===== config.mk =====
export PLATFORM = asap7
export DESIGN_NAME = spixel_draw_arbiter_flat
export DESIGN_NICKNAME = d
export VERILOG_FILES = /design/src/rtl/spixel_draw_arbiter_if.sv /design/src/rtl/spixel_draw_arbiter.sv /design/src/flat_wrapper.sv
export SDC_FILE = /design/constraint.sdc
export NUM_CORES = 1
export LEC_CHECK = 0
export ABC_AREA = 0
export BUFFER_PORTS_ARGS = -buffer_cell BUFx3_ASAP7_75t_R
export CELL_PAD_IN_SITES_DETAIL_PLACEMENT = 0
export CELL_PAD_IN_SITES_GLOBAL_PLACEMENT = 1
export CORE_ASPECT_RATIO = 0.6
export CORE_UTILIZATION = 38
export CORNER = BC
export CTS_CLUSTER_SIZE = 25
export DETAILED_ROUTE_END_ITERATION = 12
export PLACE_DENSITY = 0.8
export SETUP_SLACK_MARGIN = 5.0
export SLEW_MARGIN = 10
export SYNTH_ARGS = -nofsm -noshare
export SYNTH_HDL_FRONTEND = slang
export SYNTH_SLANG_ARGS = --single-unit

===== constraint.sdc =====
# times in ps, capacitances in fF
create_clock -name clk -period 190 [get_ports clk]
set_input_delay 9.5 -clock clk [delete_from_list [all_inputs] [get_ports clk]]
set_output_delay 9.5 -clock clk [all_outputs]
set_load 3 [all_outputs]

===== src/rtl/spixel_draw_arbiter_if.sv =====
// rtl/spixel_draw_arbiter_if.sv - requester and engine signals of the superpixel draw arbiter
interface spixel_draw_arbiter_if #(
    parameter int NUM_REQ        = 4,
    parameter int SPIXEL_X_WIDTH = 5,
    parameter int SPIXEL_Y_WIDTH = 5,
    parameter int COLOR_ID_WIDTH = 8
);
    logic [NUM_REQ-1:0]                ireq;
    logic [NUM_REQ*SPIXEL_X_WIDTH-1:0] ix;
    logic [NUM_REQ*SPIXEL_Y_WIDTH-1:0] iy;
    logic [NUM_REQ*COLOR_ID_WIDTH-1:0] icolor;
    logic [NUM_REQ-1:0]                ogrant;
    logic [NUM_REQ-1:0]                odone_req;
    logic                              obusy;
    logic [SPIXEL_X_WIDTH-1:0]         ox;
    logic [SPIXEL_Y_WIDTH-1:0]         oy;
    logic [COLOR_ID_WIDTH-1:0]         ocolor;
    logic                              ovld;
    logic                              idone;
    logic                              oerr_tmo;

    modport slave (
        input  ireq, ix, iy, icolor, idone,
        output ogrant, odone_req, obusy, ox, oy, ocolor, ovld, oerr_tmo
    );

    modport master (
        output ireq, ix, iy, icolor, idone,
        input  ogrant, odone_req, obusy, ox, oy, ocolor, ovld, oerr_tmo
    );
endinterface


===== src/rtl/spixel_draw_arbiter.sv =====
// rtl/spixel_draw_arbiter.sv - round-robin sharing of one draw_superpixel engine with done watchdog
module spixel_draw_arbiter #(
    parameter int                   NUM_REQ        = 4,
    parameter int                   SPIXEL_X_WIDTH = 5,
    parameter int                   SPIXEL_Y_WIDTH = 5,
    parameter int                   COLOR_ID_WIDTH = 8,
    parameter int                   TMO_WIDTH      = 20,
    parameter logic [TMO_WIDTH-1:0] TMO_MAX        = {TMO_WIDTH{1'b1}}
) (
    input  logic                  clk,
    input  logic                  iRST_n,
    spixel_draw_arbiter_if.slave  bus
);
    localparam int                   IDX_W    = (NUM_REQ > 1) ? $clog2(NUM_REQ) : 1;
    localparam logic [TMO_WIDTH-1:0] TMO_LAST = TMO_MAX - TMO_WIDTH'(1);
    localparam logic [IDX_W-1:0]     IDX_LAST = IDX_W'(NUM_REQ - 1);

    typedef enum logic [1:0] {S_IDLE, S_ISSUE, S_WAIT, S_RETIRE} state_t;

    state_t                    state, state_nxt;
    logic [IDX_W-1:0]          rr_ptr, rr_ptr_nxt;
    logic [IDX_W-1:0]          owner, owner_nxt;
    logic [IDX_W-1:0]          win;
    logic [TMO_WIDTH-1:0]      tmo_cnt, tmo_cnt_nxt;
    logic [NUM_REQ-1:0]        grant_nxt, done_nxt;
    logic                      vld_nxt, err_nxt;
    logic [SPIXEL_X_WIDTH-1:0] x_nxt;
    logic [SPIXEL_Y_WIDTH-1:0] y_nxt;
    logic [COLOR_ID_WIDTH-1:0] c_nxt;

    // First requester at or after ptr, wrapping around the requester ring.
    function automatic logic [IDX_W-1:0] pick(input logic [NUM_REQ-1:0] req,
                                               input logic [IDX_W-1:0]   ptr);
        logic [IDX_W-1:0] sel;
        logic             found;
        int               idx;
        sel   = '0;
        found = 1'b0;
        for (int k = 0; k < NUM_REQ; k++) begin
            idx = (int'(ptr) + k) % NUM_REQ;
            if (!found && req[idx]) begin
                sel   = IDX_W'(idx);
                found = 1'b1;
            end
        end
        return sel;
    endfunction

    function automatic logic [NUM_REQ-1:0] onehot(input logic [IDX_W-1:0] idx);
        logic [NUM_REQ-1:0] v;
        v      = '0;
        v[idx] = 1'b1;
        return v;
    endfunction

    assign win = pick(bus.ireq, rr_ptr);

    always_comb begin
        state_nxt   = state;
        rr_ptr_nxt  = rr_ptr;
        owner_nxt   = owner;
        tmo_cnt_nxt = tmo_cnt;
        grant_nxt   = '0;
        done_nxt    = '0;
        vld_nxt     = 1'b0;
        err_nxt     = bus.oerr_tmo;
        x_nxt       = bus.ox;
        y_nxt       = bus.oy;
        c_nxt       = bus.ocolor;
        case (state)
            S_IDLE: begin
                if (|bus.ireq) begin
                    owner_nxt = win;
                    x_nxt     = bus.ix[win*SPIXEL_X_WIDTH +: SPIXEL_X_WIDTH];
                    y_nxt     = bus.iy[win*SPIXEL_Y_WIDTH +: SPIXEL_Y_WIDTH];
                    c_nxt     = bus.icolor[win*COLOR_ID_WIDTH +: COLOR_ID_WIDTH];
                    grant_nxt = onehot(win);
                    vld_nxt   = 1'b1;
                    state_nxt = S_ISSUE;
                end
            end
            S_ISSUE: begin
                tmo_cnt_nxt = '0;
                state_nxt   = S_WAIT;
            end
            S_WAIT: begin
                if (bus.idone) begin
                    done_nxt  = onehot(owner);
                    state_nxt = S_RETIRE;
                end else if (TMO_MAX != '0 && tmo_cnt == TMO_LAST) begin
                    // Engine never answered: retire anyway so the other requesters keep moving.
                    err_nxt   = 1'b1;
                    done_nxt  = onehot(owner);
                    state_nxt = S_RETIRE;
                end else begin
                    tmo_cnt_nxt = tmo_cnt + TMO_WIDTH'(1);
                end
            end
            S_RETIRE: begin
                rr_ptr_nxt = (owner == IDX_LAST) ? '0 : owner + IDX_W'(1);
                state_nxt  = S_IDLE;
            end
            default: state_nxt = S_IDLE;
        endcase
    end

    always_ff @(posedge clk) begin
        if (!iRST_n) begin
            state         <= S_IDLE;
            rr_ptr        <= '0;
            owner         <= '0;
            tmo_cnt       <= '0;
            bus.ogrant    <= '0;
            bus.odone_req <= '0;
            bus.obusy     <= 1'b0;
            bus.ox        <= '0;
            bus.oy        <= '0;
            bus.ocolor    <= '0;
            bus.ovld      <= 1'b0;
            bus.oerr_tmo  <= 1'b0;
        end else begin
            state         <= state_nxt;
            rr_ptr        <= rr_ptr_nxt;
            owner         <= owner_nxt;
            tmo_cnt       <= tmo_cnt_nxt;
            bus.ogrant    <= grant_nxt;
            bus.odone_req <= done_nxt;
            bus.obusy     <= (state_nxt != S_IDLE);
            bus.ox        <= x_nxt;
            bus.oy        <= y_nxt;
            bus.ocolor    <= c_nxt;
            bus.ovld      <= vld_nxt;
            bus.oerr_tmo  <= err_nxt;
        end
    end
endmodule


===== src/flat_wrapper.sv =====
// flat-port wrapper written by rule: the top's interface ports become plain ports
module spixel_draw_arbiter_flat 
#(
    parameter int                   NUM_REQ        = 4,
    parameter int                   SPIXEL_X_WIDTH = 5,
    parameter int                   SPIXEL_Y_WIDTH = 5,
    parameter int                   COLOR_ID_WIDTH = 8,
    parameter int                   TMO_WIDTH      = 20,
    parameter logic [TMO_WIDTH-1:0] TMO_MAX        = {TMO_WIDTH{1'b1}}
)
  (clk, iRST_n, bus_ireq, bus_ix, bus_iy, bus_icolor, bus_idone, bus_ogrant, bus_odone_req, bus_obusy, bus_ox, bus_oy, bus_ocolor, bus_ovld, bus_oerr_tmo);
  spixel_draw_arbiter_if #(.NUM_REQ(NUM_REQ), .SPIXEL_X_WIDTH(SPIXEL_X_WIDTH), .SPIXEL_Y_WIDTH(SPIXEL_Y_WIDTH), .COLOR_ID_WIDTH(COLOR_ID_WIDTH)) bus_i ();
  input  logic clk;
  input  logic iRST_n;
  input wire logic [$bits(bus_i.ireq)-1:0] bus_ireq;
  input wire logic [$bits(bus_i.ix)-1:0] bus_ix;
  input wire logic [$bits(bus_i.iy)-1:0] bus_iy;
  input wire logic [$bits(bus_i.icolor)-1:0] bus_icolor;
  input wire logic [$bits(bus_i.idone)-1:0] bus_idone;
  output wire logic [$bits(bus_i.ogrant)-1:0] bus_ogrant;
  output wire logic [$bits(bus_i.odone_req)-1:0] bus_odone_req;
  output wire logic [$bits(bus_i.obusy)-1:0] bus_obusy;
  output wire logic [$bits(bus_i.ox)-1:0] bus_ox;
  output wire logic [$bits(bus_i.oy)-1:0] bus_oy;
  output wire logic [$bits(bus_i.ocolor)-1:0] bus_ocolor;
  output wire logic [$bits(bus_i.ovld)-1:0] bus_ovld;
  output wire logic [$bits(bus_i.oerr_tmo)-1:0] bus_oerr_tmo;
  assign bus_i.ireq = bus_ireq;
  assign bus_i.ix = bus_ix;
  assign bus_i.iy = bus_iy;
  assign bus_i.icolor = bus_icolor;
  assign bus_i.idone = bus_idone;
  assign bus_ogrant = bus_i.ogrant;
  assign bus_odone_req = bus_i.odone_req;
  assign bus_obusy = bus_i.obusy;
  assign bus_ox = bus_i.ox;
  assign bus_oy = bus_i.oy;
  assign bus_ocolor = bus_i.ocolor;
  assign bus_ovld = bus_i.ovld;
  assign bus_oerr_tmo = bus_i.oerr_tmo;
  spixel_draw_arbiter #(.NUM_REQ(NUM_REQ), .SPIXEL_X_WIDTH(SPIXEL_X_WIDTH), .SPIXEL_Y_WIDTH(SPIXEL_Y_WIDTH), .COLOR_ID_WIDTH(COLOR_ID_WIDTH), .TMO_WIDTH(TMO_WIDTH), .TMO_MAX(TMO_MAX)) u_core (.clk(clk), .iRST_n(iRST_n), .bus(bus_i));
endmodule

* Word-level counts from Yosys, hierarchy flattened
Cells that the tools add are included.
W data, S select, Z words.
** Operators by class
- Add/sub/neg operators :: 5
- Multipliers :: 1
- Divide/modulo/power cells :: 0
- Magnitude comparators :: 8
- Eq/ne operators :: 7
- Shifts and indexed selects :: 3
- Mux-type cells :: 33
- Bitwise gates (word level) :: 4
- Reduce and logical (&&, ||, !) cells :: 21
** Operators with widths (number)
- $mux W20 :: 2
- $pmux W20 S2 :: 1
- $shiftx A20 B6 Y5 :: 2
- $shiftx A32 B6 Y8 :: 1
- $add A20 B1 Y20 const B :: 1
- $eq A20 B20 Y1 const B :: 1
- $mux W2 :: 8
- $mux W1 :: 13
- $lt A3 B4 Y1 const B :: 3
- $lt A2 B3 Y1 const B :: 3
- $reduce_and A3 Y1 :: 3
- $bmux W1 S2 :: 4
- $mux W4 :: 2
- $pmux W2 S4 :: 1
- $eq A2 B2 Y1 const B :: 3
- $reduce_and A2 Y1 :: 3
- $reduce_or A2 Y1 :: 3
- $logic_and A1 B1 Y1 :: 5
- $mul A2 B3 Y5 const B :: 1
- $add A2 B1 Y2 const B :: 2
- $add A2 B2 Y2 const B :: 2
- $demux W1 S2 :: 2
- $ge A2 B1 Y1 const B :: 2
- $ne A2 B2 Y1 const B :: 2
- other kinds (7) :: 12
** Word-level totals
- Bits in registers :: 55
- Latch bits :: 0
- Bits in writable memories :: 0
- Bits in read-only memories :: 0
- Input port bits :: 79
- Output and inout bits :: 29
- Word-level logic and storage cells :: 94
- Memories kept :: 0

* Depth between registers and ports, before layout
Gate-level depths: netlist of the first run.
- Word-level depth :: 18
- Depth in mapped cells :: 7
- Mapped depth without buffers :: 5

* Least setup slack after synthesis of the first run
No wires, ideal clock.
- Kind :: reg2reg
- From :: register u_core.rr_ptr[0]
- To :: register, netlist name u_core.bus.ocolor[0]
- Setup time :: 15.2 ps
- Data arrival time :: 190.2 ps
- Required time :: 174.8 ps
- Path slack :: -15.4 ps
- Stages on the path, launching flop included :: 8
- Buffers on the path :: 2
- Clock period less this slack :: 205.4 ps
- Cell sequence :: DFFHQNx1 -> INVx1 -> AND4x1 -> BUFx3 -> BUFx2 -> OA31x2 -> OA21x2 -> AO211x2
** Between the ends
- Longest elaborated chain between the ends :: 13
- Elaborated cells on any way between the ends :: 28
- Those cells by class :: add/sub: 3; shift: 1; mux: 18; reduce/logical: 6
** RTL lines
- start, declared :: line spixel_draw_arbiter.sv:21 : logic [IDX_W-1:0] rr_ptr, rr_ptr_nxt;
- start signal, assigned :: line spixel_draw_arbiter.sv:123 : rr_ptr <= rr_ptr_nxt;
- $add A2 B1 Y2 / $bmux W1 S2 (equally long branches) :: line spixel_draw_arbiter.sv:40, spixel_draw_arbiter.sv:41
- $bmux W1 S2 / $mux W1 (equally long branches) :: line spixel_draw_arbiter.sv:41 : if (!found && req[idx]) begin
- $mux W1 (not written as such) :: line spixel_draw_arbiter.sv:41
- $mux W1 (not written as such) / $logic_not A1 Y1 (equally long branches) :: line spixel_draw_arbiter.sv:41
- $logic_and A1 B1 Y1 :: line spixel_draw_arbiter.sv:41
- $mux W1 :: line spixel_draw_arbiter.sv:41
- $logic_not A1 Y1 :: line spixel_draw_arbiter.sv:41
- $logic_and A1 B1 Y1 :: line spixel_draw_arbiter.sv:41
- $mux W1 :: line spixel_draw_arbiter.sv:41
- $logic_not A1 Y1 :: line spixel_draw_arbiter.sv:41
- $logic_and A1 B1 Y1 :: line spixel_draw_arbiter.sv:41
- $mux W2 (*) :: line spixel_draw_arbiter.sv:41
- $shiftx A32 B6 Y8 (*) :: line spixel_draw_arbiter.sv:76 : c_nxt = bus.icolor[win*COLOR_ID_WIDTH +: COLOR_ID_WIDTH];
Every way passes the cells marked *; elsewhere a longest branch is shown, timed or not. The select of a mux whose other input is x is not followed.
A chain may end at the register's enable or synchronous reset.

* Worst setup path after layout of the first run
- From :: register u_core.tmo_cnt[8]
- To :: register u_core.tmo_cnt[15]
** Between the ends
- Longest elaborated chain between the ends :: 4
- Elaborated cells on any way between the ends :: 7
- Those cells by class :: add/sub: 1; eq/ne: 2; mux: 3; reduce/logical: 1
** RTL lines
- start, declared :: line spixel_draw_arbiter.sv:24 : logic [TMO_WIDTH-1:0] tmo_cnt, tmo_cnt_nxt;
- start signal, assigned :: line spixel_draw_arbiter.sv:125 : tmo_cnt <= tmo_cnt_nxt;
- $add A20 B1 Y20 :: line spixel_draw_arbiter.sv:96 : tmo_cnt_nxt = tmo_cnt + TMO_WIDTH'(1);
- $mux W20 :: line spixel_draw_arbiter.sv:90 : end else if (TMO_MAX != '0 && tmo_cnt == TMO_LAST) begin
- $mux W20 :: line spixel_draw_arbiter.sv:87 : if (bus.idone) begin
- $pmux W20 S2 :: line spixel_draw_arbiter.sv:70 : case (state)
Several ways; a longest one is shown, not always the timed one. The select of a mux whose other input is x is not followed.

==> results by group, run 1 <==
Outcome
  • Run status: finished clean

Global route
  • Aggregate global routing overflow: 0
  • Vias in the first global route: 4430
  • Busiest layer in global routing: M2
  • M4 Resource Use GR: 2.71%
  • Wire length of the first global-routing pass: 2250 microns
  • GR Util All Layers: 9.06%
  • M3 track demand over resource in global routing: 15.6%
  • Maximum number of pins on one net before global-route repair: 48
  • Fraction of M2 tracks used by global routing: 23.9%

Logic synthesis
  • Number of register bits inferred by synthesis: 55
  • Cell type contributing the most total cell area after synthesis: DFFHQNx1_ASAP7_75t_R
  • Top cells by area, synth: DFFHQNx1_ASAP7_75t_R (30%), OA211x2_ASAP7_75t_R (10%), OA31x2_ASAP7_75t_R (7.4%), OA21x2_ASAP7_75t_R (6.1%), AO211x2_ASAP7_75t_R (5.7%)
  • Share of synthesized flip-flops with an asynchronous set or reset: 0%
  • Post-synth top area share: 30.0%
  • Most frequent cell after synthesis: INVx1_ASAP7_75t_R
  • Flip-flop cell with the highest count after synthesis: DFFHQNx1_ASAP7_75t_R
  • Yosys synthesis warning count: 1
  • Sequential area share after synthesis: 30.0%
  • Synthesized netlist net count: 504
  • Mean instance size in the synthesized netlist: 0.126 sq um
  • Synth top cells by count: INVx1_ASAP7_75t_R (57), DFFHQNx1_ASAP7_75t_R (55), OA211x2_ASAP7_75t_R (48)
  • Netlist cell types: 29
  • Cell count after synthesis: 425
  • Mapped Area: 53.4 sq um

Clock network
  • Clock latency on the worst-skew pair: 45 ps
  • H-tree lvl count: 2
  • Clock tree from TritonCTS: done
  • CTS clock-pin slew for the worst setup and hold paths: 23 ps
  • CTS sink cnt: 55
  • Root buffer cell: BUFx4_ASAP7_75t_R
  • CTS buffer count: 5
  • Max clock buf depth: 2

Final layout
  • Final-layout fill cell count: 709
  • Layout-stage area growth over the synthesis result: 36.8%
  • Final layout net count: 672
  • Antenna diode count: 0
  • Share of final-layout standard cells stronger than drive strength 1: 59.1%
  • Final core occ: 53.8%
  • Final standard cell area without fillers: 73.1 sq um

Timing
  • Tmin final: 190 ps
  • RSZ-0062 raised after global routing: true
  • Final hold viol count: 0
  • Max Slew Vio Count: 0
  • Worst slew margin relative to its limit: 64.9%
  • Total setup violations reported at the end of the flow: 0
  • Worst Tran Pin Value: 112 ps
  • Worst Clk Skew: 3.12 ps
  • F_max: 5270 MHz
  • Portion of the clock cycle consumed by the worst path in the final layout: 99.9%

Pwr
  • Static Leak: 50.6 nW
  • Portion of total power attributed to sequential cells: 38.7%
  • Reported net switching power: 0.404 mW
  • Combinational share of power: 38.0%
  • Internal power: 0.949 mW
  • Net switching fraction of the power: 29.9%
  • Worst ir drop on vdd: 5.65 mV
  • Power per standard cell area: 18500 nW/um^2
  • Clock share of power: 23.3%

Worst setup path
  • Buf+Inv Stages, Crit Path: 0
  • Master of the slowest instance on the critical path: OR5x1_ASAP7_75t_R
  • Type of element capturing the critical path: flop
  • Critical Setup Path Class: flop to flop
  • Critical path, cell by cell: OR5x1 > OR3x2 > OR3x1 > OA211x2 > AO21x1
  • Delay of the slowest critical-path stage: 48 ps
  • Crit start category: flop
  • Worst-path fanout max: 6
  • Dominant delay contributor by cell family on the critical path: simple AND/OR/NAND/NOR gates
  • Worst R2R Setup Slack: 0.1 ps
  • WP data arrival: 235 ps
  • Data required time of the critical path: 235 ps

Drt
  • Number of iterations in the first detailed-routing pass: 4
  • Remaining number of nets flagged by the antenna check after routing: 0
  • Total length of routed wires: 1530 microns
  • Remaining routing DRC violations: 0
  • Total number of vias: 4955
  • Number of DRC markers in iteration 0: 132
  • Via density per instance: 7.51
  • Average wire length per cell after detail routing: 2.31 microns

Run
  • Number of maximum-capacitance violations: 0

Die
  • Full die area: 193 sq um
  • Core area: 136 sq um
  • Height of the chip: 11.2 microns
  • Total number of placement rows: 33
  • Chip width: 17.3 microns
  • Count of boundary I/O pins: 108
  • Effective utilization at floorplan: 39.4%

Worst hold path
  • Worst min path class: input pin to flop

Place
  • Detail Placement HPWL: 1120 microns
  • Placed Instance Area: 67.3 sq um
  • Gp weighted congestion: 0.551
  • Buffers on Ports: 107
## cells in the final DEF (no fill, tap or decap), types with 2 or more instances in the layout
| cell type | count |
|---|---|
| BUFx6f_ASAP7_75t_R | 20 |
| AOI21x1_ASAP7_75t_R | 2 |
| NOR2x1_ASAP7_75t_R | 14 |
| AO211x2_ASAP7_75t_R | 13 |
| AND2x2_ASAP7_75t_R | 11 |
| AO21x1_ASAP7_75t_R | 33 |
| BUFx12_ASAP7_75t_R | 3 |
| AND5x1_ASAP7_75t_R | 5 |
| OA211x2_ASAP7_75t_R | 48 |
| OAI21x1_ASAP7_75t_R | 3 |
| NOR3x1_ASAP7_75t_R | 2 |
| AND3x1_ASAP7_75t_R | 32 |
| BUFx4f_ASAP7_75t_R | 2 |
| OR2x2_ASAP7_75t_R | 6 |
| INVx1_ASAP7_75t_R | 57 |
| OR5x1_ASAP7_75t_R | 3 |
| OA21x2_ASAP7_75t_R | 32 |
| DFFHQNx2_ASAP7_75t_R | 2 |
| DFFHQNx1_ASAP7_75t_R | 53 |
| OR4x1_ASAP7_75t_R | 3 |
| OA31x2_ASAP7_75t_R | 18 |
| AND5x2_ASAP7_75t_R | 6 |
| NAND2x1_ASAP7_75t_R | 9 |
| BUFx3_ASAP7_75t_R | 152 |
| AND4x1_ASAP7_75t_R | 12 |
| OR3x1_ASAP7_75t_R | 12 |
| AO221x2_ASAP7_75t_R | 5 |
| BUFx2_ASAP7_75t_R | 21 |
| BUFx4_ASAP7_75t_R | 5 |
## per-layer routing
| layer | wire length [microns] | vias up |
|---|---|---|
| M1 | - | 1893 |
| M2 | 625 | 2611 |
| M3 | 645 | 376 |
| M4 | 192 | 73 |
| M5 | 64 | 2 |
| M6 | 0 | 0 |
| M7 | 0 | - |
## stage by stage
stage	total power [mW]	hold WS [ps]	worst slack, ps	std cells	TNS, ps
3_3_place_gp	1.01	41.6	0.118	617	0
4_1_cts	1.34	2.41	1.74	651	0
5_1_grt	1.39	2.06	-4.57	660	-17.2
3_5_place_dp	1.01	41.7	-2.50	617	-17.6
6_report	1.35	3.34	0.123	660	0
2_1_floorplan	0.861	24.2	-8.05	425	-72.9
## power groups by stage
stage	clock network [mW]	logic [mW]	registers, mW
5_1_grt	0.331	0.532	0.525
2_1_floorplan	0	0.321	0.540
6_report	0.315	0.514	0.523
3_5_place_dp	0	0.473	0.542
4_1_cts	0.320	0.493	0.523
3_3_place_gp	0	0.469	0.541
## state kept, by name, indices dropped and copies added, names as in the netlist
register / count
u_core.tmo_cnt: 20
u_core.bus.ocolor: 8
u_core.bus.ox: 5
u_core.bus.oy: 5
u_core.bus.odone_req: 4
u_core.bus.ogrant: 4
u_core.owner: 2
u_core.rr_ptr: 2
u_core.state: 2
u_core.bus.obusy: 1
u_core.bus.oerr_tmo: 1
u_core.bus.ovld: 1
## worst paths after layout
kind / cells after the start / from / end
worst min-delay path: 3 / bus_idone / u_core.bus.odone_req[2]
worst min register to register: 1 / u_core.owner[1] / u_core.bus.odone_req[1]
worst max-delay path: 5 / u_core.tmo_cnt[8] / u_core.tmo_cnt[15]
worst max register to register: 5 / u_core.tmo_cnt[8] / u_core.tmo_cnt[15]
## what timing repair did
item / 4_1_cts / 5_1_grt
setup buffers: 4 / 7
endpoints found under the hold margin: 21 / 0
setup endpoints to repair: 20 / 35
resized for setup: 5 / 20
gates cloned: 1 / 2
hold buffers: 21 / 0
pin swaps: 2 / 39
## cell type report
type	instances	area (sq um)	share of cell area (%)
multi-input cells	279	33.4	45.7
repair buffers	195	18.0	24.6
flip-flops and latches	55	16.1	22.0
inverters	57	2.49	3.41
well taps	66	1.92	2.63
clock buffers	8	1.21	1.66
## tightest hold or removal path: cells and delay by family
family	cells	cell delay, ps
buffers and inverters	1	11
AOI/OAI and AO/OA	1	26
and+or+nand+nor	1	14
## kinds of logic (layout without fill, tap and decap cells)
group,Yosys count,after routing,synth area share (%)
simple gates,121,121,21.5
flops,55,55,30.0
buf+inv,91,260,9.72
compound gates,157,157,38.5
xor+xnor,1,1,0.300
No activity file was read; power rests on OpenSTA's default activity.
==> run 2, diff against run 1 <==
clock period = 165 ps   (was 190 ps; I/O delays follow)
==> results by group, run 2 (same netlist as run 1, synthesis figures left out) <==
Final layout
  • Share of final-layout standard cells stronger than drive strength 1: 60.7%
  • Final standard cell area without fillers: 73.6 sq um
  • Final core occ: 54.3%
  • Antenna diode count: 0
  • Layout-stage area growth over the synthesis result: 37.8%
  • Number of flip-flops in the largest register: 20
  • Most frequent standard cell in the layout excluding fill and tap cells: BUFx3_ASAP7_75t_R
  • Leading cell types in the layout, fill and taps excluded: BUFx3_ASAP7_75t_R (158), INVx1_ASAP7_75t_R (55), DFFHQNx1_ASAP7_75t_R (53), OA211x2_ASAP7_75t_R (48)
  • Filler-free cell count of the finished design: 666
  • Registers with the most flip-flops: u_core.tmo_cnt: 20 flops, u_core.bus.ocolor: 8 flops
  • Most flops, register: u_core.tmo_cnt
  • Final layout net count: 678

Pwr
  • Static Leak: 50.8 nW
  • Total Power Consumption: 1.51 mW
  • Power per standard cell area: 20500 nW/um^2
  • Worst ir drop on vdd: 6.46 mV

Clock network
  • CTS buffer count: 5
  • CTS clock-pin slew for the worst setup and hold paths: 25 ps
  • Max clock buf depth: 2
  • H-tree lvl count: 2
  • Root buffer cell: BUFx4_ASAP7_75t_R
  • CTS sink cnt: 55
  • Clock tree from TritonCTS: done
  • Clock latency on the worst-skew pair: 46 ps

Outcome
  • Violated checks: setup timing
  • Run status: complete, but fails checks

Place
  • Placed cell count: 626
  • Placement-stage worst setup slack: -22.6 ps
  • Detail Placement HPWL: 1110 microns
  • Buffers on Ports: 107
  • Placed Instance Area: 68.6 sq um
  • Gp weighted congestion: 0.565

Worst setup path
  • Dominant delay contributor by cell family on the critical path: compound AO/OA/AOI/OAI gates
  • Worst-path fanout max: 28
  • Cell depth of the worst flop-to-flop path: 6
  • Worst reg2reg path endpoint: u_core.bus.ocolor[2]
  • Buf+Inv Stages, Crit Path: 2
  • Data required time of the critical path: 212 ps
  • Type of element capturing the critical path: flop
  • Crit path top cell by count: AO21x1_ASAP7_75t_R
  • Reg-to-Reg Start: u_core.rr_ptr[0]
  • Worst R2R Setup Slack: -24 ps
  • Critical Setup Path Class: flop to flop
  • Master of the slowest instance on the critical path: DFFHQNx2_ASAP7_75t_R
  • WP data arrival: 236 ps
  • Delay of the slowest critical-path stage: 54 ps
  • Critical path, cell by cell: BUFx3 > AO21x1 > BUFx6f > OA211x2 > AO21x1 > AO211x2
  • Crit start category: flop

Drt
  • Remaining number of nets flagged by the antenna check after routing: 0
  • Total length of routed wires: 1530 microns
  • Total number of vias: 5070
  • Remaining routing DRC violations: 0
  • Number of DRC markers in iteration 0: 121
  • Number of iterations in the first detailed-routing pass: 4
  • Average wire length per cell after detail routing: 2.30 microns
  • Via density per instance: 7.61

Worst hold path
  • Cells on Worst Hold Path: 4
  • Destination of the worst hold path: u_core.bus.ox[3]
  • Worst min path class: input pin to flop
  • Hold path startpoint: bus_ix[3]

Global route
  • Maximum number of pins on one net before global-route repair: 48
  • Vias in the first global route: 4504
  • Aggregate global routing overflow: 0
  • Wire length of the first global-routing pass: 2340 microns
  • GR Util All Layers: 9.38%

Timing
  • Worst Clk Skew: 3.74 ps
  • Final setup slack of the worst path: -24.0 ps
  • F_max: 5290 MHz
  • Worst Tran Pin Value: 80.1 ps
  • Tmin final: 189 ps
  • Portion of the clock cycle consumed by the worst path in the final layout: 115%
  • Total setup violations reported at the end of the flow: 43
  • Worst slew margin relative to its limit: 75.0%
  • Final hold viol count: 0
  • Worst hold slack across all endpoints: 0.863 ps
  • Setup total negative slack: -738 ps
  • Max Slew Vio Count: 0
  • RSZ-0062 raised after global routing: true

Run
  • Number of maximum-capacitance violations: 0

Die
  • Count of boundary I/O pins: 108
  • Effective utilization at floorplan: 39.4%
  • Full die area: 193 sq um
  • Height of the chip: 11.2 microns
  • Chip width: 17.3 microns
  • Core area: 136 sq um
  • Total number of placement rows: 33
==> run 2: worst min-delay path: stages <==
cell and delay [ps]:
BUFx2_ASAP7_75t_R 10, BUFx3_ASAP7_75t_R 11, AO21x1_ASAP7_75t_R 15, AO211x2_ASAP7_75t_R 16
==> run 2: timing repair <==
item,CTS,global route
pin swaps,32,13
endpoints found under the setup margin,44,49
resized for setup,13,11
setup buffers,5,2
gates cloned,3,2
hold buffers,20,0
hold endpoints to repair,23,0
==> run 2: area by class of cell <==
type / count / area [sq um]
Fill cell: 681 / 62.1
Multi-Input combinational cell: 280 / 33.7
Timing Repair Buffer: 200 / 18.5
Sequential cell: 55 / 16.1
Inverter: 57 / 2.52
Tap cell: 66 / 1.92
Clock buffer: 6 / 0.744
Clock inverter: 2 / 0.175
==> run 2: worst max path at each step <==
stage                     cells past startpoint  slack, ps               start                      end
after floorplan                               5        -33   u_core.tmo_cnt[4]       u_core.tmo_cnt[19]
after global placement                        6        -22  u_core.tmo_cnt[18]  u_core.bus.odone_req[0]
after detailed placement                      5        -23   u_core.tmo_cnt[8]       u_core.tmo_cnt[13]
after CTS                                     6        -20    u_core.rr_ptr[0]     u_core.bus.ocolor[3]
after global routing                          6        -26    u_core.rr_ptr[0]     u_core.bus.ocolor[6]
final                                         6        -24    u_core.rr_ptr[0]     u_core.bus.ocolor[2]
==> run 2: where the power goes <==
part / leakage, nW / total (mW) / internal (mW) / switching [mW]
logic: 41.0 / 0.604 / 0.325 / 0.279
clock network: 0.739 / 0.301 / 0.123 / 0.178
registers: 9.07 / 0.602 / 0.579 / 0.0228
==> run 2: routing by layer <==
metal / global-route usage (%) / up-vias / wire [microns]
M1: - / 1907 / -
M2: 25.0 / 2692 / 668
M3: 15.8 / 403 / 611
M4: 2.93 / 68 / 192
M5: 2.07 / 0 / 61
M6: 0 / 0 / 0
M7: 0 / - / 0
==> run 3, diff against run 2 <==
CTS_CLUSTER_DIAMETER = 40   (was unset)
RECOVER_POWER = 100   (was unset)
==> results by group, run 3 (same netlist as run 1, synthesis figures left out) <==
Worst setup path
  • Capture point of the worst path: u_core.bus.ocolor[2]
  • Worst-path fanout max: 28
  • Worst R2R Setup Slack: -24 ps
  • Critical path origin: u_core.rr_ptr[0]
  • Cell depth of the worst flop-to-flop path: 6
  • WP data arrival: 235 ps
  • Type of element capturing the critical path: flop
  • Worst reg2reg path endpoint: u_core.bus.ocolor[2]
  • Data required time of the critical path: 211 ps
  • Crit start category: flop
  • Critical Setup Path Class: flop to flop
  • Reg-to-Reg Start: u_core.rr_ptr[0]

Drt
  • Total number of vias: 5090
  • M4 wire length: 203 microns
  • Total routed wire length on the M2 layer: 655 microns
  • Remaining routing DRC violations: 0
  • Remaining number of nets flagged by the antenna check after routing: 0
  • Total length of routed wires: 1530 microns
  • Via density per instance: 7.64
  • Number of iterations in the first detailed-routing pass: 4
  • Average wire length per cell after detail routing: 2.30 microns
  • Routed wl M3: 613 microns
  • Number of DRC markers in iteration 0: 139

Timing
  • Final setup slack of the worst path: -23.9 ps
  • Final hold viol count: 0
  • F_max: 5300 MHz
  • Worst hold slack across all endpoints: 1.17 ps
  • Worst Tran Pin Value: 90.3 ps
  • Total setup violations reported at the end of the flow: 43
  • Worst Clk Skew: 4.02 ps
  • Portion of the clock cycle consumed by the worst path in the final layout: 114%
  • Worst slew margin relative to its limit: 71.8%
  • RSZ-0062 raised after global routing: true
  • Max Slew Vio Count: 0
  • Tmin final: 189 ps

Pwr
  • Worst ir drop on vdd: 6.50 mV
  • Clock share of power: 20.3%
  • Portion of total power attributed to sequential cells: 40.4%
  • Power per standard cell area: 20300 nW/um^2
  • Total Power Consumption: 1.49 mW
  • Combinational share of power: 39.3%
  • Internal power: 1.01 mW
  • Reported net switching power: 0.479 mW
  • Static Leak: 49.9 nW
  • Net switching fraction of the power: 32.2%

Die
  • Core area: 136 sq um
  • Total number of placement rows: 33
  • Effective utilization at floorplan: 39.4%
  • Chip width: 17.3 microns
  • Count of boundary I/O pins: 108
  • Full die area: 193 sq um
  • Height of the chip: 11.2 microns

Final layout
  • Multi-input gate area: 33.7 sq um
  • Layout-stage area growth over the synthesis result: 36.9%
  • Leading cell types in the layout, fill and taps excluded: BUFx3_ASAP7_75t_R (124), INVx1_ASAP7_75t_R (55), BUFx2_ASAP7_75t_R (54), DFFHQNx1_ASAP7_75t_R (53), OA211x2_ASAP7_75t_R (48)
  • Number of flip-flops in the largest register: 20
  • Most flops, register: u_core.tmo_cnt
  • Registers with the most flip-flops: u_core.tmo_cnt: 20 flops, u_core.bus.ocolor: 8 flops
  • Filler-free cell count of the finished design: 666
  • Final standard cell area without fillers: 73.1 sq um
  • Final layout net count: 678
  • Most frequent standard cell in the layout excluding fill and tap cells: BUFx3_ASAP7_75t_R
  • Share of final-layout standard cells stronger than drive strength 1: 60.7%
  • Antenna diode count: 0
  • Sequential Area: 16.1 sq um
  • Final-layout fill cell count: 695

Global route
  • Wire length of the first global-routing pass: 2340 microns
  • Vias in the first global route: 4504
  • Aggregate global routing overflow: 0
  • GR Util All Layers: 9.38%
  • Maximum number of pins on one net before global-route repair: 48

Place
  • Placed cell count: 626
  • Detail Placement HPWL: 1110 microns
  • Gp weighted congestion: 0.565
  • Buffers on Ports: 107
  • Placement-stage worst setup slack: -22.6 ps
  • Placed Instance Area: 68.6 sq um

Worst hold path
  • Worst min path class: input pin to flop

Outcome
  • Violated checks: setup timing
  • Run status: complete, but fails checks

Clock network
  • Clock latency on the worst-skew pair: 46 ps
  • Root buffer cell: BUFx4_ASAP7_75t_R
  • CTS sink cnt: 55
  • CTS buffer count: 5
  • Max clock buf depth: 2
  • Clock tree from TritonCTS: done
  • CTS clock-pin slew for the worst setup and hold paths: 26 ps
  • H-tree lvl count: 2

Run
  • Number of maximum-capacitance violations: 0
## run 3: worst min-delay path by stage
| stage | from | endpoint | cells past startpoint |
|---|---|---|---|
| final | bus_ix[3] | u_core.bus.ox[3] | 4 |
| after global routing | bus_iy[3] | u_core.bus.oy[3] | 4 |
| after CTS | bus_ix[0] | u_core.bus.ox[0] | 4 |
| after detailed placement | bus_ix[3] | u_core.bus.ox[3] | 3 |
| after global placement | bus_ix[3] | u_core.bus.ox[3] | 3 |
| after floorplan | iRST_n | u_core.bus.ovld | 2 |
## run 3: what timing repair did
| item | in CTS | in global routing |
|---|---|---|
| hold buffers | 20 | 0 |
| setup endpoints to repair | 44 | 49 |
| endpoints found under the hold margin | 23 | 0 |
| pin swaps | 32 | 13 |
| gates cloned | 3 | 2 |
| setup buffers | 5 | 2 |
| gates resized for setup | 13 | 11 |
## run 3: worst max-delay path, stage by stage (launching register included)
cell and delay [ps]:
DFFHQNx2_ASAP7_75t_R 54, BUFx3_ASAP7_75t_R 19, AO21x1_ASAP7_75t_R 20, BUFx6f_ASAP7_75t_R 20
OA211x2_ASAP7_75t_R 29, AO21x1_ASAP7_75t_R 20, AO211x2_ASAP7_75t_R 18
## run 3: power groups by stage
stage | Sequential (mW) | Combinational [mW] | Clock [mW]
floorplan | 0.622 | 0.375 | 0
global placement | 0.622 | 0.567 | 0
detailed placement | 0.622 | 0.570 | 0
CTS | 0.602 | 0.588 | 0.302
global route | 0.604 | 0.606 | 0.316
finish | 0.602 | 0.585 | 0.302
## run 3: stage by stage
step | setup TNS, ps | util, %
after floorplan | -946 | -
after global placement | -808 | 50.5
after detailed placement | -828 | 50.5
after CTS | -604 | 53.5
after global routing | -885 | 53.9
final | -742 | 53.9
## run 3: routing by layer
| metal | global-route usage, % | share of wire [%] | up-vias |
|---|---|---|---|
| M1 | - | - | 1907 |
| M2 | 25.0 | 43 | 2681 |
| M3 | 15.8 | 40 | 431 |
| M4 | 2.93 | 13 | 71 |
| M5 | 2.07 | 3.9 | 0 |
| M6 | 0 | 0 | 0 |
| M7 | 0 | 0 | - |
## run 3: area by class of cell
type	instances	share of cell area, %
Clock buffer	6	1.02
Clock inverter	2	0.239
Inverter	57	3.45
Timing Repair Buffer	200	24.6
Sequential cell	55	22.0
Multi-Input combinational cell	280	46.1
Tap cell	66	2.63
